$ cat src/rtl/pwmdiv_pkg.sv
// pwmdiv_pkg: shared config type, channel state and config clamp for pwm_divider_mc
// Build option: define PWMDIV_POLARITY_EN to add a per-channel output polarity bit.
package pwmdiv_pkg;

    // Widest supported counter/config field; narrower W is zero-extended into it.
    localparam int WMAX = 32;

    typedef enum logic {IDLE, RUN} chan_st_e;

    typedef struct packed {
        logic [WMAX-1:0] total;
        logic [WMAX-1:0] high;
        logic [WMAX-1:0] phase;
`ifdef PWMDIV_POLARITY_EN
        logic            pol;
`endif
    } cfg_t;

    // Force a raw write into a consistent config: total >= 1, high <= total, phase < total.
    function automatic cfg_t clamp_cfg(input cfg_t raw);
        cfg_t c;
        c       = raw;
        c.total = (raw.total == '0) ? WMAX'(1) : raw.total;
        c.high  = (raw.high > c.total) ? c.total : raw.high;
        c.phase = (raw.phase >= c.total) ? c.total - 1'b1 : raw.phase;
        return c;
    endfunction

endpackage

$ cat src/rtl/pwmdiv_chan.sv
// pwmdiv_chan: one PWM/divider channel with shadowed config applied at period boundaries
// Build option: PWMDIV_POLARITY_EN XORs the output with the active polarity bit.
module pwmdiv_chan import pwmdiv_pkg::*; #(
    parameter int W = 16
) (
    input  logic clk_in,
    input  logic rst_n,
    input  logic enable_i,
    input  logic wr_i,
    input  cfg_t cfg_i,
    output logic busy_o,
    output logic clk_out_o,
    output logic period_start_o
);

    chan_st_e        st_q;
    logic [W-1:0]    cnt_q;
    logic [WMAX-1:0] cnt_w;
    cfg_t            shadow_q, active_q;
    logic            acc_q, pend_q, clk_q, ps_q;
    logic            run, at_end, clk_d, ps_d;

    // A write is first captured (acc_q) and becomes pending one edge later;
    // the channel refuses further writes for the whole time either flag is set.
    assign busy_o = acc_q | pend_q;
    assign run    = (st_q == RUN);
    assign cnt_w  = WMAX'(cnt_q);
    assign at_end = (cnt_w == active_q.total - 1'b1);
`ifdef PWMDIV_POLARITY_EN
    assign clk_d  = (run && cnt_w < active_q.high) ^ active_q.pol;
`else
    assign clk_d  = run && cnt_w < active_q.high;
`endif
    assign ps_d   = run && cnt_q == '0;

    assign clk_out_o      = clk_q;
    assign period_start_o = ps_q;

    // Channel FSM: shadow capture, IDLE/RUN sequencing, counter and output flops.
    always_ff @(posedge clk_in or negedge rst_n) begin
        if (!rst_n) begin
            st_q     <= IDLE;
            cnt_q    <= '0;
            shadow_q <= '0;
            active_q <= '0;
            acc_q    <= 1'b0;
            pend_q   <= 1'b0;
            clk_q    <= 1'b0;
            ps_q     <= 1'b0;
        end else begin
            clk_q <= clk_d;
            ps_q  <= ps_d;
            acc_q <= wr_i;
            if (wr_i)
                shadow_q <= cfg_i;
            if (acc_q)
                pend_q <= 1'b1;
            if (st_q == IDLE) begin
                if (enable_i && pend_q) begin
                    active_q <= shadow_q;
                    pend_q   <= 1'b0;
                    cnt_q    <= W'(shadow_q.phase);
                    st_q     <= RUN;
                end else if (enable_i && active_q.total != '0) begin
                    cnt_q <= W'(active_q.phase);
                    st_q  <= RUN;
                end else begin
                    cnt_q <= '0;
                end
            end else if (!enable_i) begin
                cnt_q <= '0;
                st_q  <= IDLE;
            end else if (at_end) begin
                if (pend_q) begin
                    active_q <= shadow_q;
                    pend_q   <= 1'b0;
                end
                cnt_q <= '0;
            end else begin
                cnt_q <= cnt_q + 1'b1;
            end
        end
    end

endmodule

$ cat src/rtl/pwm_divider_mc.sv
// pwm_divider_mc: multi-channel programmable clock divider / PWM generator
// Build option: PWMDIV_POLARITY_EN adds the cfg_pol input and per-channel output polarity.
module pwm_divider_mc import pwmdiv_pkg::*; #(
    parameter int  NCH = 4,
    parameter int  W   = 16,
    localparam int CW  = (NCH > 1) ? $clog2(NCH) : 1
) (
    input  logic           clk_in,
    input  logic           rst_n,
    input  logic [NCH-1:0] enable,
    input  logic           cfg_valid,
    output logic           cfg_ready,
    input  logic [CW-1:0]  cfg_ch,
    input  logic [W-1:0]   cfg_total,
    input  logic [W-1:0]   cfg_high,
    input  logic [W-1:0]   cfg_phase,
`ifdef PWMDIV_POLARITY_EN
    input  logic           cfg_pol,
`endif
    output logic [NCH-1:0] clk_out,
    output logic [NCH-1:0] period_start
);

    localparam int NP = 1 << CW;

    logic [NCH-1:0] busy;
    logic [NP-1:0]  busy_ext;
    cfg_t           raw, eff;

    // Widen the write fields into the shared config shape before clamping.
    always_comb begin
        raw       = '0;
        raw.total = WMAX'(cfg_total);
        raw.high  = WMAX'(cfg_high);
        raw.phase = WMAX'(cfg_phase);
`ifdef PWMDIV_POLARITY_EN
        raw.pol   = cfg_pol;
`endif
    end

    assign eff = clamp_cfg(raw);

    // Indices beyond NCH see a zero busy bit, so they are always ready and never captured.
    assign busy_ext  = NP'(busy);
    assign cfg_ready = !busy_ext[cfg_ch];

    for (genvar i = 0; i < NCH; i++) begin : g_ch
        pwmdiv_chan #(.W(W)) u_chan (
            .clk_in         (clk_in),
            .rst_n          (rst_n),
            .enable_i       (enable[i]),
            .wr_i           (cfg_valid && cfg_ready && cfg_ch == CW'(i)),
            .cfg_i          (eff),
            .busy_o         (busy[i]),
            .clk_out_o      (clk_out[i]),
            .period_start_o (period_start[i])
        );
    end

endmodule

$ cat config.mk
export PLATFORM = asap7
export DESIGN_NAME = pwm_divider_mc
export DESIGN_NICKNAME = d
export VERILOG_FILES = /design/src/rtl/pwmdiv_pkg.sv /design/src/rtl/pwmdiv_chan.sv /design/src/rtl/pwm_divider_mc.sv
export SDC_FILE = /design/constraint.sdc
export NUM_CORES = 1
export LEC_CHECK = 0
export ABC_CLOCK_PERIOD_IN_PS = 925
export BUFFER_PORTS_ARGS = -buffer_cell BUFx4_ASAP7_75t_R
export CAP_MARGIN = 10
export CORE_MARGIN = 2
export CORE_UTILIZATION = 30
export CORNER = TC
export CTS_CLUSTER_DIAMETER = 8
export DETAILED_ROUTE_END_ITERATION = 7
export PLACE_DENSITY = 0.52
export SETUP_SLACK_MARGIN = 50.0
export SLEW_MARGIN = 20
export SYNTH_ARGS = -nofsm -noshare
export SYNTH_HDL_FRONTEND = slang
export SYNTH_HIERARCHICAL = 1
export SYNTH_MINIMUM_KEEP_SIZE = 0
export SYNTH_SLANG_ARGS = --single-unit
$ cat constraint.sdc
# times in ps, capacitances in fF
create_clock -name clk_in -period 925 [get_ports clk_in]
set_input_delay 185 -clock clk_in [delete_from_list [all_inputs] [get_ports clk_in]]
set_output_delay 185 -clock clk_in [all_outputs]
set_load 2 [all_outputs]
==> key figures <==
Power and ir drop
  – VDD IR-drop max: 2.50 mV
  – Pwr Total: 4630 µW
  – Seq pwr share: 44.6%
  – Power Density: 7140 nW/µm²
  – Clock power share: 23.4%
  – Leakage: 0.424 µW
  – Psw: 1610 µW
  – Sw Share: 34.8%
  – Logic pwr share: 32.0%
  – Pint: 3020 µW

Finish
  – Antenna diode count: 0
  – Area delta synth->final: 12.1%
  – Storage cell area: 274 µm²
  – Post-Route Utilization: 34.0%
  – Layout fillers: 8596
  – Multi-input gate area: 270 µm²
  – Layout cell share with drive strength beyond 1: 22.5%
  – # nets final: 4405

Routing
  – DRT iter0 DRCs: 1251
  – Vias per Instance: 8.15
  – Via total after detailed routing: 39.1k
  – WL/cell: 3.05 µm
  – Routed WL: 14600 µm
  – DRC viols: 0
  – 1st-pass router iterations: 6
  – Antenna-violating nets left: 0

Critical path
  – Kind of critical path: flip-flop to flip-flop
  – Crit. End Element: flip-flop
  – Worst Setup Start Kind: flip-flop
  – CP max FO: 53
  – CP required: 991 ps
  – Arrival time of the worst setup path: 658 ps

STA
  – Pin slew with the least headroom to its limit: 269 ps
  – Setup violators final: 0
  – Setup TNS: 0 ps
  – Fin. max-slew vios: 0
  – Slew margin rel.: 16.1%
  – Final hold violations: 0
  – RSZ-0062 raised after global routing: false
  – Min Clock Period, post-route: 592 ps
  – Fmax: 1690 MHz
  – Clock Skews: 12.8 ps
  – Final period util: 64.0%

Synth
  – Library cells used by synthesis: 48
  – Mapped cell area: 578 µm²
  – Leading area contributor after synthesis: DFFASRHQNx1
  – Area share of the largest cell type after synthesis: 47.5%
  – Mean area per synthesized cell: 0.162 µm²
  – Synth top area cells: DFFASRHQNx1 47%, AOI22x1 6.3%, AO21x1 5.5%, NOR2x1 5.2%, XNOR2x2 4.7%
  – Top FF cell, synth: DFFASRHQNx1
  – Register area share after synthesis: 47.5%
  – YS warnings: 36
  – Asr flop ratio synth: 100%
  – Seq cells post-synth: 724
  – Post-Synthesis Cells: 3576

Die
  – Core area: 1900 µm²
  – Die Ht: 47.9 µm
  – Row cnt: 161
  – Die X: 47.9 µm
  – # IOs: 66
  – Initial Util: 30.4%
  – Die area: 2290 µm²

Placement
  – PortBufs: 65
  – GP Congestion: 0.592
  – Post-detail-place hpwl: 9890 µm

Clock network
  – Clock transition at path regs: 18 ps
  – CTS tree: done
  – Max Root-Sink Buffers: 3
  – H-tree depth: 2
  – # resized after CTS: 0
  – Clock latency on the worst-skew pair: 97 ps
  – CTS Hold Bufs: 0
  – TritonCTS Buffers: 55
  – Post-CTS Setup Repair Bufs: 0
  – Sink Count: 724
  – Clk root buf: BUFx16f

Outcome
  – Outcome: completed

Run
  – Max-Cap Viols: 0

GRT
  – First-pass GRT wire length: 21200 µm
  – Grt total ovfl: 0
  – GRT Overall Usage: 7.33%
  – Largest net degree at the start of global routing: 106
  – Number of global-route vias before repair: 32.6k

Hold path
  – HP Class: flip-flop to flip-flop
critical path, cell delays in order, from the launching register on:
cell and delay, ps:
DFFASRHQNx1 100, AND5x1 63, AND5x1 52, AND4x1 36
XNOR2x2 38, OR5x1 38, OR4x1 42, OR4x1 43
BUFx3 71, AOI22x1 38
metrics by stage:
stage	hold WS (ps)	setup slack [ps]	cell area [µm²]	cells
final	47.5	333	648	4797
after detailed placement	57.6	300	612	4687
after CTS	47.4	345	645	4790
after global routing	48.3	319	648	4797
after floorplan	54.6	409	615	4423
after global placement	57.3	306	612	4687
cell type report:
class / instances / area share, %
Inverter: 155 / 1.06
Tap cell: 403 / 1.81
Timing Repair Buffer: 112 / 2.20
Clock inverter: 40 / 1.28
Tie cell: 852 / 5.75
Sequential cell: 724 / 42.4
Clock buffer: 63 / 3.84
Multi-Input combinational cell: 2448 / 41.7
per-layer routing:
metal / part of all wire [%] / up-vias / wire [µm] / GRT usage, %
M7: 0 / - / 0 / 0
M6: 0 / 0 / 0 / 0
M5: 1.6 / 0 / 236 / 0.907
M4: 8.5 / 142 / 1240 / 1.77
M3: 48 / 1902 / 6950 / 14.2
M2: 42 / 23559 / 6190 / 19.0
M1: - / 13495 / - / -
registers in the layout (all words and copies together) (netlist names):
signal / cells
g_ch.u_chan/acc_q: 4
g_ch.u_chan/active_q: 320
g_ch.u_chan/clk_out_o: 4
g_ch.u_chan/cnt_q: 64
g_ch.u_chan/pend_q: 4
g_ch.u_chan/period_start_o: 4
g_ch.u_chan/run: 4
g_ch.u_chan/shadow_q: 320
cell usage after synthesis, types with 36 or more instances:
library cell and count:
INVx1 153, OA211x2 133, AOI22x1 249, AND5x1 44
OR3x1 56, DFFASRHQNx1 724, AND2x2 309, AND3x1 82
AO21x1 363, BUFx12f 36, AOI21x1 103, AO32x1 47
XNOR2x2 171, AND4x1 91, OR5x1 40, OAI22x1 65
BUFx2 164, NAND2x1 67, NOR2x1 344
path summary, 6_finish.rpt:
check | from | end | slack [ps] | cells after the start
max | g_ch[2].u_chan/active_q[82] | g_ch[2].u_chan/active_q[77] | 333 | 9
min | g_ch[1].u_chan/shadow_q[90] | g_ch[1].u_chan/active_q[90] | 48 | 1
max reg2reg | g_ch[2].u_chan/active_q[82] | g_ch[2].u_chan/active_q[77] | 333 | 9
min reg2reg | g_ch[1].u_chan/shadow_q[90] | g_ch[1].u_chan/active_q[90] | 48 | 1
max in group asynchronous | rst_n | g_ch[1].u_chan/period_start_o | 535 | 4
min in group asynchronous | rst_n | g_ch[3].u_chan/shadow_q[85] | 89 | 1
power by group through the flow:
stage	Clock [µW]	Combinational [µW]	Sequential, µW
3_5_place_dp	0	1470	2080
6_report	1080	1480	2060
2_1_floorplan	0	1390	1910
3_3_place_gp	0	1460	2080
4_1_cts	1100	1480	2060
5_1_grt	1130	1550	2100
layout by cell type (no fill, tap or decap), types with 91 or more instances in the layout:
| cell | synthesis | layout |
|---|---|---|
| TIEHIx1 | 4 | 724 |
| XNOR2x2 | 171 | 171 |
| OA211x2 | 133 | 133 |
| AOI22x1 | 249 | 249 |
| AND2x2 | 309 | 309 |
| NOR2x1 | 344 | 344 |
| TIELOx1 | 1 | 128 |
| DFFASRHQNx1 | 724 | 724 |
| AOI21x1 | 103 | 103 |
| AO21x1 | 363 | 363 |
| AND4x1 | 91 | 91 |
| INVx1 | 153 | 152 |
logic make-up (layout without fill, tap and decap cells):
group / after synthesis / after routing / share of synthesized area, %
xor gates and xnor gates: 208 / 208 / 5.78
buffers and inverters: 399 / 370 / 5.77
other: 5 / 852 / 0.0378
AOI/OAI and AO/OA: 1103 / 1103 / 22.4
and+or+nand+nor: 1119 / 1119 / 18.1
adders and majority gates: 18 / 18 / 0.409
DFF: 724 / 724 / 47.5
Power figures use the tool's default switching activity.
